The PDK used here is ASAP7 with modified .lib files: the timing, capacitance and power values were changed, while the .lef, .gds and wire RC files are unchanged. All results below are for the modified .lib, and differ from what the original PDK gives.

--- src/rtl/mem_access.sv ---
// mem_access: load/store stage over a req/gnt/rvalid data port, plus the MEM/WB output register.
module mem_access (
    input  logic        clk,
    input  logic        reset,
    input  logic        flush,
    input  logic        stall,
    input  logic        valid_in,
    input  logic [31:0] exec_data_in,
    input  logic [31:0] store_data_in,
    input  logic [31:0] next_pc_in,
    input  logic [2:0]  funct3_in,
    input  logic        mem_read_in,
    input  logic        mem_write_in,
    input  logic [1:0]  res_src_in,
    input  logic [4:0]  rd_in,
    input  logic        reg_write_in,
    output logic        dmem_req,
    output logic        dmem_we,
    output logic [31:0] dmem_addr,
    output logic [31:0] dmem_wdata,
    output logic [3:0]  dmem_wstrb,
    input  logic        dmem_gnt,
    input  logic        dmem_rvalid,
    input  logic [31:0] dmem_rdata,
    output logic        stall_out,
    output logic        valid_out,
    output logic [31:0] exec_data_out,
    output logic [31:0] mem_data_out,
    output logic [31:0] next_pc_out,
    output logic [1:0]  res_src_out,
    output logic [4:0]  rd_out,
    output logic        reg_write_out,
    output logic        misalign_out
);
    typedef enum logic [1:0] {IDLE, REQ, WAIT, DONE} state_t;
    state_t      state;
    logic [31:0] l_addr, l_wdata, l_data, l_next_pc;
    logic [3:0]  l_wstrb;
    logic [2:0]  l_funct3;
    logic [1:0]  l_res_src;
    logic [4:0]  l_rd;
    logic        l_we, l_reg_write, l_bad;
    logic        is_mem, legal, aligned, bad, accept, go, take;
    logic [31:0] wdata, load_data;
    logic [3:0]  wstrb;
    logic [7:0]  lb;
    logic [15:0] lh;
    always_comb begin
        is_mem = mem_read_in | mem_write_in;
        legal = mem_write_in ? funct3_in < 3'd3 : funct3_in != 3'b011 && funct3_in[2:1] != 2'b11;
        aligned = funct3_in[1] ? exec_data_in[1:0] == 2'b00 : funct3_in[0] ? !exec_data_in[0] : 1'b1;
        bad = is_mem & !(legal & aligned);
        accept = valid_in & !flush;
        go = accept & is_mem & !bad;
        take = (state == IDLE || state == DONE) && !stall;
        wdata = funct3_in[1] ? store_data_in : funct3_in[0] ? {2{store_data_in[15:0]}} : {4{store_data_in[7:0]}};
        wstrb = !mem_write_in ? 4'b0000 : funct3_in[1] ? 4'b1111 : (funct3_in[0] ? 4'b0011 : 4'b0001) << exec_data_in[1:0];
        lb = dmem_rdata[{l_addr[1:0], 3'b000} +: 8];
        lh = dmem_rdata[{l_addr[1], 4'b0000} +: 16];
        load_data = l_funct3[1] ? dmem_rdata : l_funct3[0] ? {{16{~l_funct3[2] & lh[15]}}, lh} : {{24{~l_funct3[2] & lb[7]}}, lb};
    end
    assign stall_out  = stall | state == REQ | state == WAIT | ((state == IDLE || state == DONE) & go);
    assign dmem_req   = state == REQ;
    assign dmem_we    = l_we;
    assign dmem_addr  = {l_addr[31:2], 2'b00};
    assign dmem_wdata = l_wdata;
    assign dmem_wstrb = l_wstrb;
    // Bus handshakes advance REQ/WAIT even under stall so a grant or response is never lost.
    always_ff @(posedge clk or negedge reset) begin
        if (!reset) begin
            state <= IDLE;
            {l_addr, l_wdata, l_data, l_next_pc, l_wstrb, l_funct3, l_res_src, l_rd, l_we, l_reg_write, l_bad} <= '0;
            {valid_out, exec_data_out, mem_data_out, next_pc_out, res_src_out, rd_out, reg_write_out, misalign_out} <= '0;
        end else begin
            if (take) begin
                l_addr <= exec_data_in;
                l_wdata <= wdata;
                l_wstrb <= wstrb;
                l_funct3 <= funct3_in;
                l_next_pc <= next_pc_in;
                l_res_src <= res_src_in;
                l_rd <= rd_in;
                l_we <= mem_write_in;
                l_reg_write <= reg_write_in;
                l_bad <= bad;
                l_data <= '0;
            end
            case (state)
                IDLE: if (!stall) begin
                    valid_out <= accept & !go;
                    reg_write_out <= accept & !go & !bad & reg_write_in;
                    misalign_out <= accept & bad;
                    exec_data_out <= exec_data_in;
                    next_pc_out <= next_pc_in;
                    res_src_out <= res_src_in;
                    rd_out <= rd_in;
                    mem_data_out <= '0;
                    state <= go ? REQ : IDLE;
                end
                REQ: begin
                    if (!stall) {valid_out, reg_write_out, misalign_out} <= '0;
                    if (dmem_gnt) state <= l_we ? DONE : WAIT;
                end
                WAIT: begin
                    if (!stall) {valid_out, reg_write_out, misalign_out} <= '0;
                    if (dmem_rvalid) begin
                        l_data <= load_data;
                        state <= DONE;
                    end
                end
                DONE: if (!stall) begin
                    valid_out <= 1'b1;
                    reg_write_out <= l_reg_write & !l_bad;
                    misalign_out <= l_bad;
                    exec_data_out <= l_addr;
                    next_pc_out <= l_next_pc;
                    res_src_out <= l_res_src;
                    rd_out <= l_rd;
                    mem_data_out <= l_data;
                    // A non-memory op arriving here is parked in the latch and retired next cycle.
                    state <= go ? REQ : accept ? DONE : IDLE;
                end
            endcase
        end
    end
endmodule
--- config.mk ---
export PLATFORM = asap7
export DESIGN_NAME = mem_access
export DESIGN_NICKNAME = d
export VERILOG_FILES = /design/src/rtl/mem_access.sv
export SDC_FILE = /design/constraint.sdc
export NUM_CORES = 1
export LEC_CHECK = 0
export CORE_MARGIN = 2
export CORE_UTILIZATION = 55
export CORNER = WC
export CTS_CLUSTER_DIAMETER = 25
export DETAILED_ROUTE_END_ITERATION = 6
export DONT_BUFFER_PORTS = 1
export PLACE_DENSITY = 0.73
export SYNTH_ARGS = -nofsm -noshare
export SYNTH_HDL_FRONTEND = slang
export SYNTH_SLANG_ARGS = --single-unit
export WC_NLDM_LIB_FILES = /design/modified/asap7sc7p5t_AO_RVT_SS_nldm_211120.lib /design/modified/asap7sc7p5t_INVBUF_RVT_SS_nldm_220122.lib /design/modified/asap7sc7p5t_OA_RVT_SS_nldm_211120.lib /design/modified/asap7sc7p5t_SIMPLE_RVT_SS_nldm_211120.lib /design/modified/asap7sc7p5t_SEQ_RVT_SS_nldm_220123.lib
--- constraint.sdc ---
# times in ps, capacitances in fF
create_clock -name clk -period 470 [get_ports clk]
set_clock_uncertainty 5 [all_clocks]
set_input_delay 94 -clock clk [delete_from_list [all_inputs] [get_ports clk]]
set_output_delay 94 -clock clk [all_outputs]
set_load 2 [all_outputs]
--- asap7_excerpts/config.mk ---
# Some lines of asap7/config.mk
# The design's config.mk overrides what is set with ?=.
export DONT_USE_CELLS          = *x1p*_ASAP7* *xp*_ASAP7*
export DONT_USE_CELLS          += SDF* ICG*
export MIN_ROUTING_LAYER       ?= M2
export MIN_CLK_ROUTING_LAYER   ?= M4
export MAX_ROUTING_LAYER       ?= M7
--- asap7_excerpts/tech.lef ---
# Some lines of asap7/lef/asap7_tech_1x_201209.lef
LAYER M2
  TYPE ROUTING ;
  DIRECTION HORIZONTAL ;
  WIDTH 0.018 ;
  PITCH 0.045 0.036 ;
END M2
LAYER M3
  TYPE ROUTING ;
  DIRECTION VERTICAL ;
  PITCH 0.036 ;
  WIDTH 0.018 ;
END M3
LAYER M4
  TYPE ROUTING ;
  DIRECTION HORIZONTAL ;
  PITCH 0.048 ;
  WIDTH 0.024 ;
END M4
LAYER M5
  TYPE ROUTING ;
  DIRECTION VERTICAL ;
  PITCH 0.048 ;
  WIDTH 0.024 ;
END M5
LAYER M6
  TYPE ROUTING ;
  DIRECTION HORIZONTAL ;
  PITCH 0.064 ;
  WIDTH 0.032 ;
END M6
LAYER M7
  TYPE ROUTING ;
  DIRECTION VERTICAL ;
  PITCH 0.064 ;
  WIDTH 0.032 ;
  TYPE ROUTING ;
  DIRECTION VERTICAL ;
END M7
# Some lines of asap7/lef/asap7sc7p5t_28_R_1x_220121a.lef
SITE asap7sc7p5t
  CLASS CORE ;
  SIZE 0.054 BY 0.270 ;
END asap7sc7p5t
--- asap7_excerpts/setRC.tcl ---
# Some lines of asap7/setRC.tcl
# kohm/um and fF/um, for estimates until the routed wires are extracted.
set_layer_rc -layer M2 -resistance 4.62311E-02 -capacitance 1.84542E-01
set_layer_rc -layer M3 -resistance 3.63251E-02 -capacitance 1.53955E-01
set_layer_rc -layer M4 -resistance 2.03083E-02 -capacitance 1.89434E-01
set_layer_rc -layer M5 -resistance 1.93005E-02 -capacitance 1.71593E-01
set_layer_rc -layer M6 -resistance 1.18619E-02 -capacitance 1.76146E-01
set_layer_rc -layer M7 -resistance 1.25311E-02 -capacitance 1.47030E-01
set_wire_rc -signal -resistance 3.23151E-02 -capacitance 1.73323E-01
set_wire_rc -clock -resistance 5.13971E-02 -capacitance 1.44549E-01
--- asap7_excerpts/modified/cells.lib ---
/* modified .lib (not the original values) */
/* Excerpt of the modified library that the flow read. Cells: for some kinds of gate, the type with
   the most total area after synthesis (run 1). It also covers part of the worst setup path after
   layout (run 1). Some of that path's arcs have their delay table, with only the index points near
   the path's slews and loads. The other tables are samples, cut to their first index points. All
   files have the units and conditions of the first. Everything else is left out. */
/* /design/modified/asap7sc7p5t_AO_RVT_SS_nldm_211120.lib (modified) */
library (asap7sc7p5t_AO_RVT_SS_nldm_211120) {
  delay_model : table_lookup;
  capacitive_load_unit (1,ff);
  leakage_power_unit : "1pW";
  time_unit : "1ps";
  voltage_unit : "1V";
  nom_voltage : 0.63;
  lu_table_template (delay_template_7x7_x1) {
    variable_1 : input_net_transition;
    variable_2 : total_output_net_capacitance;
  }
  power_lut_template (power_template_7x7_x1) {
    variable_1 : input_transition_time;
    variable_2 : total_output_net_capacitance;
  }
  cell (AOI21x1_ASAP7_75t_R) {
    area : 0.11664;
    leakage_power () {
      value : 1031;
    }
    pin (Y) {
      direction : output;
      function : "(!A1 * !B) + (!A2 * !B)";
      max_capacitance : 23.04;
      timing () {
        related_pin : "A2";
        timing_sense : negative_unate;
        timing_type : combinational;
        cell_rise (delay_template_7x7_x1) {
          index_1 ("5, 10, 20, 40");
          index_2 ("1.44, 2.88, 5.76");
          values ( \
            "14.7786, 21.7335, 35.5939", \
            "15.8667, 22.8454, 36.716", \
            "17.8174, 24.8377, 38.7228", \
            "21.4299, 28.6661, 42.5575" \
          );
        }
      }
      internal_power () {
        related_pin : "B";
        when : "(!A1 * !A2)";
        rise_power (power_template_7x7_x1) {
          index_1 ("5, 10");
          index_2 ("0.36, 0.72, 1.44");
          values ( \
            "0.208678, 0.211233, 0.213719", \
            "0.205082, 0.206437, 0.209954" \
          );
        }
      }
    }
    pin (A1) {
      direction : input;
      capacitance : 1.48241;
      rise_capacitance : 1.46997;
      fall_capacitance : 1.48241;
    }
    pin (A2) {
      direction : input;
      capacitance : 1.27491;
      rise_capacitance : 1.27491;
      fall_capacitance : 1.27167;
    }
    pin (B) {
      direction : input;
      capacitance : 1.53554;
      rise_capacitance : 1.53554;
      fall_capacitance : 1.53251;
    }
  }
}
/* /design/modified/asap7sc7p5t_INVBUF_RVT_SS_nldm_220122.lib (modified) */
library (asap7sc7p5t_INVBUF_RVT_SS_nldm_211120) {
  lu_table_template (delay_template_7x7_x1) {
    variable_1 : input_net_transition;
    variable_2 : total_output_net_capacitance;
  }
  cell (BUFx24_ASAP7_75t_R) {
    area : 0.4374;
    pin (Y) {
      direction : output;
      function : "A";
      max_capacitance : 1474.56;
      timing () {
        related_pin : "A";
        timing_sense : positive_unate;
        timing_type : combinational;
        cell_rise (delay_template_7x7_x1) {
          index_1 ("40, 80");
          index_2 ("23.04, 46.08, 92.16");
          values ( \
            "61.2482, 71.6671, 90.4404", \
            "77.5264, 88.1073, 106.93" \
          );
        }
      }
    }
    pin (A) {
      direction : input;
      capacitance : 2.31679;
      rise_capacitance : 2.31679;
      fall_capacitance : 2.31393;
    }
  }
  cell (BUFx2_ASAP7_75t_R) {
    area : 0.0729;
    leakage_power () {
      value : 1093.82;
    }
    pin (Y) {
      direction : output;
      function : "A";
      max_capacitance : 92.16;
    }
    pin (A) {
      direction : input;
      capacitance : 0.53689;
      rise_capacitance : 0.53689;
      fall_capacitance : 0.536757;
    }
  }
  cell (INVx1_ASAP7_75t_R) {
    area : 0.04374;
    leakage_power () {
      value : 424.295;
    }
    pin (Y) {
      direction : output;
      function : "!A";
      max_capacitance : 46.08;
      timing () {
        related_pin : "A";
        timing_sense : negative_unate;
        timing_type : combinational;
        cell_rise (delay_template_7x7_x1) {
          index_1 ("5, 10, 20");
          index_2 ("0.72, 1.44");
          values ( \
            "9.24051, 13.5997", \
            "10.8861, 15.2753", \
            "14.1453, 18.6268" \
          );
        }
      }
    }
    pin (A) {
      direction : input;
      capacitance : 0.850786;
      rise_capacitance : 0.850786;
      fall_capacitance : 0.849825;
    }
  }
}
/* /design/modified/asap7sc7p5t_OA_RVT_SS_nldm_211120.lib (modified) */
library (asap7sc7p5t_OA_RVT_SS_nldm_211120) {
  lu_table_template (delay_template_7x7_x1) {
    variable_1 : input_net_transition;
    variable_2 : total_output_net_capacitance;
  }
  power_lut_template (power_template_7x7_x1) {
    variable_1 : input_transition_time;
    variable_2 : total_output_net_capacitance;
  }
  cell (OA211x2_ASAP7_75t_R) {
    area : 0.11664;
    leakage_power () {
      value : 1571.3;
    }
    pin (Y) {
      direction : output;
      function : "(A1 * B * C) + (A2 * B * C)";
      max_capacitance : 92.16;
      timing () {
        related_pin : "A1";
        timing_sense : positive_unate;
        timing_type : combinational;
        cell_rise (delay_template_7x7_x1) {
          index_1 ("5, 10");
          index_2 ("1.44, 2.88");
          values ( \
            "38.9689, 45.6892", \
            "40.398, 47.1018" \
          );
        }
      }
      internal_power () {
        related_pin : "C";
        when : "(!A1 * A2 * B)";
        rise_power (power_template_7x7_x1) {
          index_1 ("5, 10, 20");
          index_2 ("1.44, 2.88");
          values ( \
            "0.178813, 0.183499", \
            "0.177972, 0.182672", \
            "0.176492, 0.181565" \
          );
        }
      }
    }
    pin (A1) {
      direction : input;
      capacitance : 0.674252;
      rise_capacitance : 0.67058;
      fall_capacitance : 0.674252;
    }
    pin (A2) {
      direction : input;
      capacitance : 0.71729;
      rise_capacitance : 0.71729;
      fall_capacitance : 0.71662;
    }
    pin (B) {
      direction : input;
      capacitance : 0.543764;
      rise_capacitance : 0.543764;
      fall_capacitance : 0.536303;
    }
    pin (C) {
      direction : input;
      capacitance : 0.558982;
      rise_capacitance : 0.558982;
      fall_capacitance : 0.548721;
    }
  }
}
/* /design/modified/asap7sc7p5t_SIMPLE_RVT_SS_nldm_211120.lib (modified) */
library (asap7sc7p5t_SIMPLE_RVT_SS_nldm_211120) {
  lu_table_template (delay_template_7x7_x1) {
    variable_1 : input_net_transition;
    variable_2 : total_output_net_capacitance;
  }
  cell (AND2x2_ASAP7_75t_R) {
    area : 0.08748;
    leakage_power () {
      value : 1784.18;
    }
    pin (Y) {
      direction : output;
      function : "(A * B)";
      max_capacitance : 92.16;
      timing () {
        related_pin : "A";
        timing_sense : positive_unate;
        timing_type : combinational;
        cell_rise (delay_template_7x7_x1) {
          index_1 ("5, 10");
          index_2 ("1.44, 2.88");
          values ( \
            "19.5488, 23.4686", \
            "20.5339, 24.4517" \
          );
        }
      }
    }
    pin (A) {
      direction : input;
      capacitance : 0.492246;
      rise_capacitance : 0.492246;
      fall_capacitance : 0.480869;
    }
    pin (B) {
      direction : input;
      capacitance : 0.539427;
      rise_capacitance : 0.538877;
      fall_capacitance : 0.539427;
    }
  }
  cell (NAND2x1_ASAP7_75t_R) {
    area : 0.08748;
    leakage_power () {
      value : 805.721;
    }
    pin (Y) {
      direction : output;
      function : "(!A) + (!B)";
      max_capacitance : 46.08;
    }
    pin (A) {
      direction : input;
      capacitance : 1.3596;
      rise_capacitance : 1.3596;
      fall_capacitance : 1.31186;
    }
    pin (B) {
      direction : input;
      capacitance : 1.35893;
      rise_capacitance : 1.3588;
      fall_capacitance : 1.35893;
    }
  }
  cell (NAND2x2_ASAP7_75t_R) {
    area : 0.1458;
    pin (Y) {
      direction : output;
      function : "(!A) + (!B)";
      max_capacitance : 92.16;
      timing () {
        related_pin : "A";
        timing_sense : negative_unate;
        timing_type : combinational;
        cell_fall (delay_template_7x7_x1) {
          index_1 ("10, 20, 40");
          index_2 ("1.44, 2.88, 5.76");
          values ( \
            "10.2509, 13.04, 18.519", \
            "12.4641, 15.441, 20.9436", \
            "15.5554, 19.1531, 25.411" \
          );
        }
      }
    }
    pin (A) {
      direction : input;
      capacitance : 2.63309;
      rise_capacitance : 2.63309;
      fall_capacitance : 2.54359;
    }
    pin (B) {
      direction : input;
      capacitance : 2.8091;
      rise_capacitance : 2.8091;
      fall_capacitance : 2.8057;
    }
  }
  cell (NOR2x1_ASAP7_75t_R) {
    area : 0.08748;
    leakage_power () {
      value : 622.164;
    }
    pin (Y) {
      direction : output;
      function : "(!A * !B)";
      max_capacitance : 46.08;
      timing () {
        related_pin : "A";
        timing_sense : negative_unate;
        timing_type : combinational;
        cell_rise (delay_template_7x7_x1) {
          index_1 ("5, 10");
          index_2 ("0.72, 1.44, 2.88");
          values ( \
            "9.62184, 12.8304, 19.1775", \
            "10.748, 13.9804, 20.3536" \
          );
        }
      }
    }
    pin (A) {
      direction : input;
      capacitance : 1.10944;
      rise_capacitance : 1.07745;
      fall_capacitance : 1.10944;
    }
    pin (B) {
      direction : input;
      capacitance : 1.12767;
      rise_capacitance : 1.12767;
      fall_capacitance : 1.12564;
    }
  }
  cell (OR2x2_ASAP7_75t_R) {
    area : 0.08748;
    pin (Y) {
      direction : output;
      function : "(A) + (B)";
      max_capacitance : 92.16;
      timing () {
        related_pin : "A";
        timing_sense : positive_unate;
        timing_type : combinational;
        cell_fall (delay_template_7x7_x1) {
          index_1 ("20, 40, 80");
          index_2 ("1.44, 2.88");
          values ( \
            "33.1059, 37.5053", \
            "37.1981, 41.5695", \
            "43.7674, 48.3785" \
          );
        }
      }
    }
    pin (A) {
      direction : input;
      capacitance : 0.567641;
      rise_capacitance : 0.557572;
      fall_capacitance : 0.567641;
    }
    pin (B) {
      direction : input;
      capacitance : 0.584185;
      rise_capacitance : 0.584185;
      fall_capacitance : 0.582978;
    }
  }
  cell (OR3x1_ASAP7_75t_R) {
    area : 0.08748;
    leakage_power () {
      value : 456.661;
    }
    pin (Y) {
      direction : output;
      function : "(A) + (B) + (C)";
      max_capacitance : 46.08;
    }
    pin (A) {
      direction : input;
      capacitance : 0.659015;
      rise_capacitance : 0.659015;
      fall_capacitance : 0.658127;
    }
    pin (B) {
      direction : input;
      capacitance : 0.613084;
      rise_capacitance : 0.605171;
      fall_capacitance : 0.613084;
    }
    pin (C) {
      direction : input;
      capacitance : 0.613709;
      rise_capacitance : 0.602988;
      fall_capacitance : 0.613709;
    }
  }
  cell (TIEHIx1_ASAP7_75t_R) {
    area : 0.04374;
    leakage_power () {
      value : 0.56426;
    }
    pin (H) {
      direction : output;
      function : "1";
    }
  }
}
/* /design/modified/asap7sc7p5t_SEQ_RVT_SS_nldm_220123.lib (modified) */
library (asap7sc7p5t_SEQ_RVT_SS_nldm_220123) {
  lu_table_template (delay_template_7x7) {
    variable_1 : input_net_transition;
    variable_2 : total_output_net_capacitance;
  }
  power_lut_template (passive_power_template_7x1) {
    variable_1 : input_transition_time;
  }
  cell (DFFASRHQNx1_ASAP7_75t_R) {
    area : 0.37908;
    leakage_power () {
      value : 2803.07;
    }
    pin (QN) {
      direction : output;
      function : "IQN";
      max_capacitance : 46.08;
      timing () {
        related_pin : "CLK";
        timing_sense : non_unate;
        timing_type : rising_edge;
        cell_fall (delay_template_7x7) {
          index_1 ("20, 40, 80");
          index_2 ("0.72, 1.44, 2.88");
          values ( \
            "60.9741, 67.6131, 77.6974", \
            "65.8769, 72.5151, 82.6064", \
            "73.698, 80.3621, 90.454" \
          );
        }
      }
    }
    pin (CLK) {
      direction : input;
      capacitance : 0.546817;
      rise_capacitance : 0.546817;
      fall_capacitance : 0.546079;
      internal_power () {
        when : "(!D * !RESETN * !SETN * !QN)";
        rise_power (passive_power_template_7x1) {
          index_1 ("5, 10, 20");
          values ( \
            "0.290807, 0.288654, 0.285242" \
          );
        }
      }
    }
    pin (D) {
      direction : input;
      capacitance : 0.665042;
      rise_capacitance : 0.665042;
      fall_capacitance : 0.657333;
    }
    pin (RESETN) {
      direction : input;
      capacitance : 0.887072;
      rise_capacitance : 0.887072;
      fall_capacitance : 0.883343;
    }
    pin (SETN) {
      direction : input;
      capacitance : 1.29328;
      rise_capacitance : 1.29328;
      fall_capacitance : 1.29263;
    }
    ff (IQN,IQNN) {
      clear : "!SETN";
      clocked_on : "CLK";
      next_state : "!D";
      preset : "!RESETN";
    }
  }
}
The following results are with the modified .lib, not the original.
# After elaboration in Yosys (flattened, before gate mapping)
# Index checks and enable logic that the tools add are counted.
# totals
ff_bits	253
output_inout_bits	177
# op_classes
order_cmp	1
n_eq_ne	10
shift	3
muxes	47
n_bitwise	18
reduce_logical	17
# ops
op	n
2-to-1 mux 32 bit	13
case mux 32 bit (2 select lines)	3
indexed part select 32 x 6 -> 16 bit	1
indexed part select 32 x 6 -> 8 bit	1
2-to-1 mux 2 bit	9
bitwise AND 1 bit	13
2-to-1 mux 1 bit	12
2-to-1 mux 5 bit	2
!= test 2 bit, second input constant	5
case mux 5 bit (2 select lines)	1
case mux 1 bit (3 select lines)	3
2-to-1 mux 4 bit	2
case mux 2 bit (4 select lines)	1
logical NOT 1 bit	7
AND reduction 3 bit	2
equality test 2 bit, second input constant	2
logical NOT 2 bit	2
bitwise OR 1 bit	4
case mux 2 bit (2 select lines)	1
AND reduction 4 bit	1
<< shifter 2 x 2 -> 4 bit	1
less-than comparator 3 x 2 -> 1 bit, second input constant	1
!= test 3 x 2 -> 1 bit, second input constant	1
equality test 2 x 1 -> 1 bit, second input constant	1
6 further kinds	7

# Longest topological paths before layout
# Gate-level depths: netlist (run 1).
# logic_depth
ltp_word	14
mapped_depth	8
depth_no_buf	5

# Worst setup path before layout (run 1)
# OpenSTA, ideal clock, no wires.
# synth_timing
path_kind	flip-flop to output port
start	register state[0]
end	output port stall_out
arrival_ps	361.2
t_required_ps	371.0
path_slack_ps	9.8
path_stages_with_launch	9
n_path_buf	5
cell_sequence	DFFASRHQNx1 BUFx3 OR2x2 BUFx6f AOI21x1 BUFx6f BUFx6f BUFx12f NAND2x1
# synth_between
elab_chain_cells	4
elab_cells_between_ends	9
# synth_lines
element	line_no	text
start, declared	36	state_t state;
start signal, assigned	98	state <= go ? REQ : IDLE;
start signal, assigned	102	if (dmem_gnt) state <= l_we ? DONE : WAIT;
start signal, assigned	121	state <= go ? REQ : accept ? DONE : IDLE;
equality test 2 x 1 -> 1 bit (tied with other cells)	62	assign stall_out = stall | state == REQ | state == WAIT | ((state == IDLE || state == DONE) & go);
bitwise OR 1 bit or logical OR 1 bit (tied branches)	62	
bitwise OR 1 bit or bitwise AND 1 bit (tied branches)	62	
bitwise OR 1 bit *	62	
end, declared	25	output logic stall_out,
# Mark *: on every way between the ends. The rest lies on a longest branch, timed or not.

# Final worst setup path (run 1)
# Same ends and word-level chain as after synthesis.

# The excerpt's cells in the synthesized netlist (run 1)
# synth_cell_usage
cell	n	total_area_um2
DFFASRHQNx1	253	95.907
OA211x2	106	12.364
AOI21x1	95	11.081
INVx1	227	9.929
NAND2x1	106	9.273
BUFx2	85	6.196
AND2x2	62	5.424
NOR2x1	45	3.937
OR3x1	15	1.312
OR2x2	10	0.875
TIEHIx1	1	0.044
other types (17)	262	27.906
all cells	1267	184.247

# Worst setup path after layout (run 1), arc by arc
# Extracted parasitics: loads include the wires, and delays are computed at the effective capacitance, not at the whole load.
# layout_path_start
path_kind	flip-flop to output port
launch_clk_at_ps	180.9
# layout_path_arcs
cell	arc	edges	wire_delay_in_ps	input_transition_ps	load_fF	arc_delay_ps	t_out_ps
DFFASRHQNx1	CLK to QN	rise to fall	0.0	31.2	2.71	79.2	260.1
OR2x2	A to Y	fall to fall	0.2	41.7	2.03	39.2	299.4
AOI21x1	A2 to Y	fall to rise	0.1	17.6	3.91	29.2	328.7
BUFx24	A to Y	rise to rise	0.4	50.8	4.44	57.1	386.2
NAND2x2	A to Y	rise to fall	1.3	19.5	3.01	15.3	402.9
# layout_capture
arrival_ps	403.6
t_required_ps	371.0
path_slack_ps	-32.6

The following results are with the modified .lib, not the original.
==> qor.yml, run 1 <==
floorplanning:
  rows: 67
  die-area_sq_um: 497
  io_pins: 325
  core_area_sq_um: 329
  dieHeight_um: 22.3
  start_util_pct: 56.0
  dieWidth_um: 22.3
yosys:
  synth_area_leaders: "DFFASRHQNx1 52%, OA211x2 6.7%, AOI21x1 6.0%"
  syn_avg_cell_area_sq_um: 0.145
  syn_area_sq_um: 184
  yosys.area_share.simple_pct: 11.6
  ys.flop_type: "DFFASRHQNx1"
  ys_ff_latch: 253
  synth-xor-area-share_pct: 0
  synthAdderAreaFrac_pct: 0
  async_reset_ff_share_pct: 100
  synth_compound_area_share_pct: 25.1
  synth_top_area_share_pct: 52.1
  synth_comb_area_leader: "compound AO/OA/AOI/OAI gates"
  synth_warnings: 1
  postSynthCellCount: 1267
  synth_top_cell_by_area: "DFFASRHQNx1"
  synth-seq-area-share_pct: 52.1
  ys_types: 28
cells_and_area:
  fill_cells: 1419
  final_nets: 2027
  area.growth.synth_to_final_pct: 27.3
  fin_util_pct: 71.2
  layoutNonFillerInstCount: 2035
  drive_gt1_share_pct: 37.3
  diodes: 0
clock_tree:
  root_buffer: "BUFx4"
  cts_tree: "done"
  cts_made_buffers: 34
  htreeDepth: 2
  clockBufferDepth: 3
  clk_pin_slew_ps: 31
  clkLatencyLatePin_ps: 181
  clkSinkCount: 253
route:
  wl_m2_mm: 1.51
  vias_per_cell: 7.30
  top_layer: "M5"
  wirelength_mm: 5.11
  drtIter0Drc: 536
  wl_per_cell_um: 2.51
  m3_length_mm: 2.51
  num_vias: 14855
  route.detailed.drc: 0
  ant_nets: 0
  drtPass1Iterations: 4
  m4WireLength_um: 839
placed_design:
  routabilityCongestion: 0.575
  port_buffers: 0
  dp.cells: 1552
  post-dp-hpwl_mm: 3.22
  place_ws_ps: 40.4
timing:
  fin_ws_ps: -32.6
  max_slew_margin_pct: 9.60
  fin_crit_sh_pct: 107
  fin_crit_ps: 503
  drv_slew: 0
  tightest_slew_ps: 289
  fmax_ghz: 1.99
  rsz0062_at_grt: "yes"
  finalSetupViolCount: 39
  hold_viol: 0
critical_path:
  rrSetupSlack_ps: -8
  crit_type: "flip-flop to primary output"
  path_buf_inv: 1
  arrival_ps: 404
  reg2reg_depth: 6
  r2r-end: "l_next_pc[19]"
  cp.required_ps: 371
  crit_path_start_kind: "flip-flop"
  crit_path_start: "state[0]"
  cp_max_fo: 3
  cp_top_family: "flip-flops"
  crit_path_end_kind: "primary output"
  cp-endpoint: "stall_out"
  cp_cell_sequence: "OR2x2 > AOI21x1 > BUFx24 > NAND2x2"
  crit_path_max_incr_delay_ps: 79
  cp_num_cells: 4
  r2r_start: "state[0]"
  slowest_stage: "DFFASRHQNx1"
global_routing:
  overflow: 0
  grt_pass1_wl_mm: 7.35
  grt_max_degree: 254
  grt_util_all_layers_pct: 11.3
  grt_pass1_vias: 12795
outcome:
  status: "finished, violations left"
  failed_checks: "setup timing"
power:
  cellLeakagePower_nw: 1440
  power-per-cell-area_nw_per_um2: 13800
  vdd_drop_max_mv: 5.13
  finalPower_mw: 3.24
flow_run:
  drv_cap: 0
min_path:
  worstHoldPathType: "input pin to flip-flop"
  hold_depth: 5
## how the worst min path moves through the flow
stage                                  from           endpoint  slack [ps]
after floorplan            exec_data_out[0]   exec_data_out[0]          56
after global placement    exec_data_out[23]  exec_data_out[23]          58
after detailed placement     next_pc_out[0]     next_pc_out[0]          58
after CTS                             reset  exec_data_out[14]        -112
after global routing          dmem_rdata[7]         l_data[15]           1
final                      store_data_in[9]     dmem_wdata[25]          10
## layer usage
metal  vias to the layer above  track usage (%)
M5                           0             2.98
M2                        7979             23.4
M4                         244             5.76
M6                           0                0
M3                        1510             23.1
M7                           -                0
M1                        5122                -
## through the flow
stage | TNS, ps | instance area, sq um | hold WS (ps)
after floorplan | 0 | 195 | 56.5
after global placement | 0 | 192 | 58.0
after detailed placement | 0 | 192 | 58.5
after CTS | -225 | 226 | -112
after global routing | -1787 | 234 | 1.20
final | -197 | 234 | 9.78
## synthesized netlist by cell type, types with 2 or more instances
master / instances
OA21x2: 23
BUFx5: 4
BUFx6f: 15
AND2x2: 62
NOR2x1: 45
NAND2x1: 106
AO221x1: 27
INVx1: 227
AO22x1: 3
OA22x2: 2
AO21x1: 111
OR3x1: 15
OR2x2: 10
OAI22x1: 6
BUFx2: 85
AOI21x1: 95
OAI21x1: 8
BUFx3: 18
AND3x1: 5
DFFASRHQNx1: 253
OA211x2: 106
AO32x1: 35
## where the power goes
| group | total [mW] | internal [mW] | leakage [nW] | switching, mW |
|---|---|---|---|---|
| registers | 1.34 | 1.14 | 418 | 0.196 |
| clock network | 0.476 | 0.274 | 86.7 | 0.202 |
| logic | 1.43 | 0.610 | 932 | 0.818 |
## registers in the layout, indices dropped and copies added (netlist names)
name	flops
exec_data_out	32
state	2
l_res_src	2
valid_out	1
dmem_we	1
misalign_out	1
l_funct3	3
dmem_wstrb	4
l_reg_write	1
mem_data_out	32
reg_write_out	1
l_addr	32
res_src_out	2
l_rd	5
next_pc_out	32
rd_out	5
l_data	32
l_next_pc	32
dmem_wdata	32
l_bad	1
## logic make-up (layout without fill, tap and decap cells)
group	Yosys count	in the layout
flip-flops	253	253
other	2	255
AND/OR/NAND/NOR	244	244
buffers and inverters	351	731
AO/OA/AOI/OAI	417	418
## cell usage in the layout (no fill, tap or decap), drive strengths merged
| master | count |
|---|---|
| OR3 | 15 |
| OAI22 | 6 |
| INV | 228 |
| TIELO | 2 |
| DFFASRHQN | 253 |
| OR2 | 10 |
| AO221 | 27 |
| OA22 | 2 |
| AO32 | 35 |
| TIEHI | 253 |
| AO21 | 112 |
| OA21 | 23 |
| OAI21 | 8 |
| AO22 | 3 |
| AND2 | 62 |
| BUF | 503 |
| AOI21 | 95 |
| OA211 | 106 |
| NAND2 | 106 |
| AO33 | 1 |
| NOR2 | 45 |
| OR4 | 1 |
| AND3 | 5 |
## cell type report
type | instances | area [sq um] | share of cell area, %
clock inverters | 1 | 0.102 | 0.0435
repair buffers | 446 | 37.6 | 16.0
flip-flops and latches | 253 | 95.9 | 40.9
tie cells | 255 | 11.2 | 4.76
well taps | 134 | 3.91 | 1.67
inverters | 227 | 9.93 | 4.23
multi-input cells | 662 | 67.7 | 28.9
clock buffers | 57 | 8.19 | 3.49
## tightest hold or removal path, cell delays in order
cell and delay [ps]:
NAND2x1 9, OA21x2 27, OA211x2 36, BUFx2 34
AOI21x1 10
## what timing repair did
action,CTS,global route
pin swaps,3,1
cloned,3,3
hold buffers,324,87
endpoints found under the setup margin,2,86
endpoints found under the hold margin,481,318
setup buffers,6,0
(Power assumes the default switching activity.)
==> run 2, diff against run 1 <==
--- a/config.mk
+++ b/config.mk
@@ -14,2 +14,3 @@
 export PLACE_DENSITY = 0.73
+export SLEW_MARGIN = 5
 export SYNTH_ARGS = -nofsm -noshare
==> constraint.sdc (replaced) <==
# times in ps, capacitances in fF
create_clock -name clk -period 470 [get_ports clk]
set_clock_uncertainty 5 [all_clocks]
set_input_delay 23.5 -clock clk [delete_from_list [all_inputs] [get_ports clk]]
set_output_delay 23.5 -clock clk [all_outputs]
set_load 2 [all_outputs]
The following results are with the modified .lib, not the original.
==> run 2 against run 1 <==
  * Setup slack improved by 11 ps
  * The run ends with hold timing, setup timing unresolved
  * Final cell count up 15%
  * First-iteration DRC count shrank 3.5%
  * Hold slack got worse by 57 ps
  * Critical endpoint is now exec_data_out[28]
  * Sequential share of layout area down 3.5 points
  * Combinational power up 5%
  * Via count increased by 14%
  * Maximum frequency up 2.3%
  * Total power rose by 2.2%
==> qor.yml, run 2 (same netlist as run 1, synthesis figures left out) <==
floorplanning:
  start_util_pct: 56.0  # unchanged
  core_area_sq_um: 329  # unchanged
  rows: 67  # unchanged
  dieHeight_um: 22.3  # unchanged
  die-area_sq_um: 497  # unchanged
  io_pins: 325  # unchanged
  dieWidth_um: 22.3  # unchanged
critical_path:
  cp_cell_sequence: "OR2x2 > AOI21x1 > BUFx3 > BUFx16f > OA211x2 > AOI21x1"
  r2r-end: "exec_data_out[28]"
  reg2reg_depth: 6  # unchanged
  cp_top_family: "compound AO/OA/AOI/OAI gates"
  arrival_ps: 632  # +229 ps
  cp-endpoint: "exec_data_out[28]"
  rrSetupSlack_ps: -21  # -13 ps
  cp.required_ps: 611  # +240 ps
  crit_path_end_kind: "flip-flop"
  cp_common_cell: "AOI21x1"
  slowest_stage: "OA211x2"
  r2r_start: "state[1]"
  path_buf_inv: 2  # +1
  cp_max_fo: 73  # +70
  crit_type: "flip-flop to flip-flop"
  crit_path_start_kind: "flip-flop"
  crit_path_max_incr_delay_ps: 103  # +24 ps
  cp_num_cells: 6  # +2
  crit_path_start: "state[1]"
cells_and_area:
  fin_util_pct: 77.9  # +6.7 points
  fin_area_sq_um: 256  # +9.3%
  layoutNonFillerInstCount: 2345  # +15%
  final_nets: 2336  # +15%
  area.growth.synth_to_final_pct: 39.1
  drive_gt1_share_pct: 46.2  # +8.8 points
  layout_common_cells: "726 x BUFx2, 253 x DFFASRHQNx1, 253 x TIEHIx1"
  layout_commonest_cell: "BUFx2"
  diodes: 0  # unchanged
route:
  wirelength_mm: 5.80  # +13%
  ant_nets: 0  # unchanged
  vias_per_cell: 7.21  # -1.2%
  drtPass1Iterations: 7  # +3
  wl_per_cell_um: 2.47  # -1.5%
  route.detailed.drc: 0  # unchanged
  drtIter0Drc: 517  # -3.5%
  num_vias: 16906  # +14%
outcome:
  failed_checks: "hold timing, setup timing"
  status: "finished, violations left"
power:
  vdd_drop_max_mv: 4.71  # -8.3%
  finalPower_mw: 3.31  # +2.2%
  cellLeakagePower_nw: 1580  # +10%
  power-per-cell-area_nw_per_um2: 12900  # -6.5%
placed_design:
  post-dp-hpwl_mm: 3.24  # +0.39%
  routabilityCongestion: 0.581  # +1.1%
  dp.cells: 1558  # +0.39%
  placed_cell_area_sq_um: 193  # +0.29%
  port_buffers: 0  # unchanged
clock_tree:
  clkSinkCount: 253  # unchanged
  clockBufferDepth: 3  # unchanged
  clkLatencyLatePin_ps: 183  # +2 ps
  htreeDepth: 2  # unchanged
  cts_tree: "done"
  clk_pin_slew_ps: 31  # about the same
  root_buffer: "BUFx4"
  cts_made_buffers: 34  # unchanged
timing:
  fin_crit_sh_pct: 105  # -2.4 points
  max_slew_margin_pct: 20.3  # +11 points
  fin_ws_ps: -21.4  # +11.3 ps
  setup-tns-final_ps: -223  # -26.3 ps
  hold_viol: 30  # +30
  fmax_ghz: 2.04  # +2.3%
  drv_slew: 0  # unchanged
  timing.hold.ws_ps: -47.4  # -57.1 ps
  finalSetupViolCount: 23  # -41%
  tightest_slew_ps: 255  # -34.2 ps
  fin_crit_ps: 491  # -11.3 ps
  rsz0062_at_grt: "yes"
global_routing:
  grt_max_degree: 254  # unchanged
  grt_pass1_vias: 12658  # -1.1%
  grt_pass1_wl_mm: 7.23  # -1.6%
  grt_util_all_layers_pct: 11.1  # -0.14 points
  overflow: 0  # unchanged
flow_run:
  drv_cap: 0  # unchanged
min_path:
  worstHoldPathType: "input pin to flip-flop"
run 2: changes by cell type in the layout (fill, tap and decap cells not counted), sizes merged:
cell,before,now
BUF,503,813
AO21,112,111
INV,228,229
run 2: area by class of cell:
type                       instances  area [sq um]
tap                              134          3.91
tie                              255          11.2
clock buffer                      57          8.09
sequential                       253          95.9
timing repair buffer             756          59.7
clock inverter                     2         0.117
multi-input combinational        661          67.6
fill                            1219          72.8
inverter                         227          9.93
run 2: through the flow:
step | hold slack, ps | setup slack (ps)
4_1_cts | -187 | 2.20
2_1_floorplan | -1.56 | 62.4
6_report | -47.4 | -21.4
3_5_place_dp | 7.33 | 58.6
5_1_grt | -58.0 | -10.6
3_3_place_gp | 9.20 | 64.8
run 2: timing repair:
action	in CTS	in global routing
cloned	2	1
hold buffers	325	392
hold endpoints to repair	506	436
pin swaps	2	4
endpoints found under the setup margin	1	15
setup buffers	1	5
run 2: how the worst min path moves through the flow:
stage | start | end | slack, ps | cells after the start
2_1_floorplan | reset | dmem_wdata[0] | -2 | 0
3_3_place_gp | reset | l_addr[14] | 9 | 0
3_5_place_dp | reset | l_addr[14] | 7 | 0
4_1_cts | reset | l_addr[14] | -187 | 0
5_1_grt | dmem_rdata[24] | l_data[24] | -58 | 4
6_report | dmem_rdata[24] | l_data[24] | -47 | 4
run 2: report_power, final:
group	switching (mW)	leakage [nW]	internal, mW
combinational	0.852	1080	0.644
sequential	0.204	418	1.14
clock	0.204	84.9	0.269
total	1.26	1580	2.05
run 2: worst min-delay path, stage by stage:
cell and delay (ps):
BUFx2 29, BUFx2 35, BUFx2 42, AO221x1 30
run 2: layer usage:
layer  routed length, um  GRT usage [%]  vias to the layer above  share of wire, %
M7                     0              0                        -                 0
M4                   969           5.00                      302                17
M5                   298           3.18                        2               5.1
M3                  2900           22.6                     1929                50
M2                  1640           23.8                     8934                28
M1                     -              -                     5739                 -
M6                     0              0                        0                 0
==> run 3, diff against run 2 <==
==> constraint.sdc (replaced) <==
# times in ps, capacitances in fF
create_clock -name clk -period 470 [get_ports clk]
set_clock_uncertainty 5 [all_clocks]
set_input_delay 70.5 -clock clk [delete_from_list [all_inputs] [get_ports clk]]
set_output_delay 70.5 -clock clk [all_outputs]
set_load 2 [all_outputs]
The following results are with the modified .lib, not the original.
==> run 3 against run 2 <==
  * The flow finishes with violations (setup timing)
  * Total power down 4.0%
  * Register-to-register slack worse by 6 ps
  * Critical path type unchanged
  * Non-clock buffer count down 213
  * Global-route usage about the same
==> qor.yml, run 3 (same netlist as run 1, synthesis figures left out) <==
power:
  power-per-cell-area_nw_per_um2: 13300  # +2.7%
  p_switching_mw: 1.21  # -3.7%
  internal_power_mw: 1.97  # -4.1%
  cellLeakagePower_nw: 1450  # -8.3%
  comb_power_share_pct: 43.9  # -1.3 points
  vdd_drop_max_mv: 4.22  # -10%
  switching_share_pct: 38.1  # +0.095 points
  finalPower_mw: 3.18  # -4.0%
  clkPwrFrac_pct: 14.0  # -0.3 points
  seqPwrFrac_pct: 42.0  # +1.5 points
timing:
  fin_crit_sh_pct: 106  # +1.2 points
  setup-tns-final_ps: -375  # -152 ps
  hold_viol: 0  # -100%
  timing.hold.ws_ps: 11.0  # +58.4 ps
  tightest_slew_ps: 280  # +25.2 ps
  rsz0062_at_grt: "yes"
  fmax_ghz: 2.01  # -1.2%
  fin_crit_ps: 497  # +5.80 ps
  finalSetupViolCount: 22  # -4.3%
  max_slew_margin_pct: 12.4  # -7.9 points
  drv_slew: 0  # unchanged
  fin_ws_ps: -27.2  # -5.80 ps
cells_and_area:
  fin_area_sq_um: 240  # -6.5%
  fin_util_pct: 72.8  # -5.1 points
  layout_commonest_cell: "BUFx2"
  diodes: 0  # unchanged
  layoutNonFillerInstCount: 2123  # -9.5%
  area.growth.synth_to_final_pct: 30.1
  multi_input_area_sq_um: 67.6  # unchanged
  seq_area_sq_um: 95.9  # unchanged
  layout_common_cells: "512 x BUFx2, 253 x DFFASRHQNx1, 253 x TIEHIx1"
  final_nets: 2123  # -9.1%
  fill_cells: 1325  # +8.7%
  drive_gt1_share_pct: 40.2  # -6.0 points
global_routing:
  grt_pass1_vias: 12635  # -0.18%
  grt_pass1_wl_mm: 7.29  # +0.82%
  grt_util_all_layers_pct: 11.2  # +0.046 points
  grt_max_degree: 254  # unchanged
  overflow: 0  # unchanged
clock_tree:
  clockBufferDepth: 3  # unchanged
  root_buffer: "BUFx4"
  cts_made_buffers: 34  # unchanged
  clk_pin_slew_ps: 32  # about the same
  htreeDepth: 2  # unchanged
  clkLatencyLatePin_ps: 184  # about the same
  clkSinkCount: 253  # unchanged
  cts_tree: "done"
critical_path:
  cp_max_fo: 53  # -27%
  crit_path_start_kind: "flip-flop"
  cp-endpoint: "exec_data_out[14]"
  arrival_ps: 637  # +5 ps
  r2r_start: "state[0]"
  r2r-end: "exec_data_out[14]"
  cp.required_ps: 610  # about the same
  crit_type: "flip-flop to flip-flop"
  rrSetupSlack_ps: -27  # -6 ps
  crit_path_end_kind: "flip-flop"
  crit_path_start: "state[0]"
  reg2reg_depth: 6  # unchanged
route:
  drtIter0Drc: 532  # +2.9%
  wl_per_cell_um: 2.52  # +2.0%
  wirelength_mm: 5.36  # -7.6%
  num_vias: 15544  # -8.1%
  ant_nets: 0  # unchanged
  vias_per_cell: 7.32  # +1.6%
  route.detailed.drc: 0  # unchanged
  drtPass1Iterations: 6  # -1
floorplanning:
  start_util_pct: 56.0  # unchanged
  die-area_sq_um: 497  # unchanged
  rows: 67  # unchanged
  io_pins: 325  # unchanged
  dieHeight_um: 22.3  # unchanged
  dieWidth_um: 22.3  # unchanged
  core_area_sq_um: 329  # unchanged
flow_run:
  drv_cap: 0  # unchanged
outcome:
  status: "finished, violations left"
  failed_checks: "setup timing"
min_path:
  worstHoldPathType: "input pin to flip-flop"
placed_design:
  placed_cell_area_sq_um: 192  # -0.11%
  port_buffers: 0  # unchanged
  dp.cells: 1558  # unchanged
  post-dp-hpwl_mm: 3.25  # +0.54%
  place_ws_ps: 66.6  # +7.96 ps
  routabilityCongestion: 0.581  # about the same
==> run 3: layout make-up <==
cell class	count	area share (%)
clock buffers	49	3.07
clock inverters	1	0.0243
inverters	227	4.15
multi-input cells	661	28.2
flip-flops and latches	253	40.0
well taps	134	1.63
tie cells	255	4.65
repair buffers	543	18.3
==> run 3: timing repair <==
| action | in CTS | in global routing |
|---|---|---|
| pin swaps | 3 | 2 |
| setup buffers | 4 | 1 |
| hold buffers | 325 | 180 |
| setup endpoints to repair | 2 | 66 |
| endpoints found under the hold margin | 488 | 384 |
| gates cloned | 3 | 1 |
==> run 3: worst min path at each step <==
stage / from / end / slack (ps) / depth (start not counted)
after floorplan: reset / dmem_wdata[0] / 45 / 0
after global placement: reset / l_addr[14] / 56 / 0
after detailed placement: reset / l_addr[14] / 54 / 0
after CTS: reset / l_addr[14] / -139 / 0
after global routing: store_data_in[14] / dmem_wdata[14] / -0.6 / 4
final: store_data_in[14] / dmem_wdata[14] / 11 / 4
==> run 3: power by group through the flow <==
stage	registers (mW)	logic [mW]	clock network [mW]
detailed placement	1.35	1.20	0
CTS	1.33	1.33	0.446
floorplan	1.32	1.15	0
global route	1.35	1.45	0.465
finish	1.34	1.40	0.446
global placement	1.34	1.19	0
==> run 3: worst max-delay path, stage by stage (launching register included) <==
cell and delay, ps:
DFFASRHQNx1 80, NAND2x1 32, AOI21x1 23, BUFx2 93
BUFx12f 82, OA211x2 96, AOI21x1 18
==> run 3: metal layers <==
metal  routed length, um  track usage, %  up-vias
M7                     0               0        -
M6                     0               0        0
M5                   273            2.96        4
M4                   920            5.38      277
M3                  2630            22.7     1741
M2                  1540            23.7     8218
M1                     -               -     5304
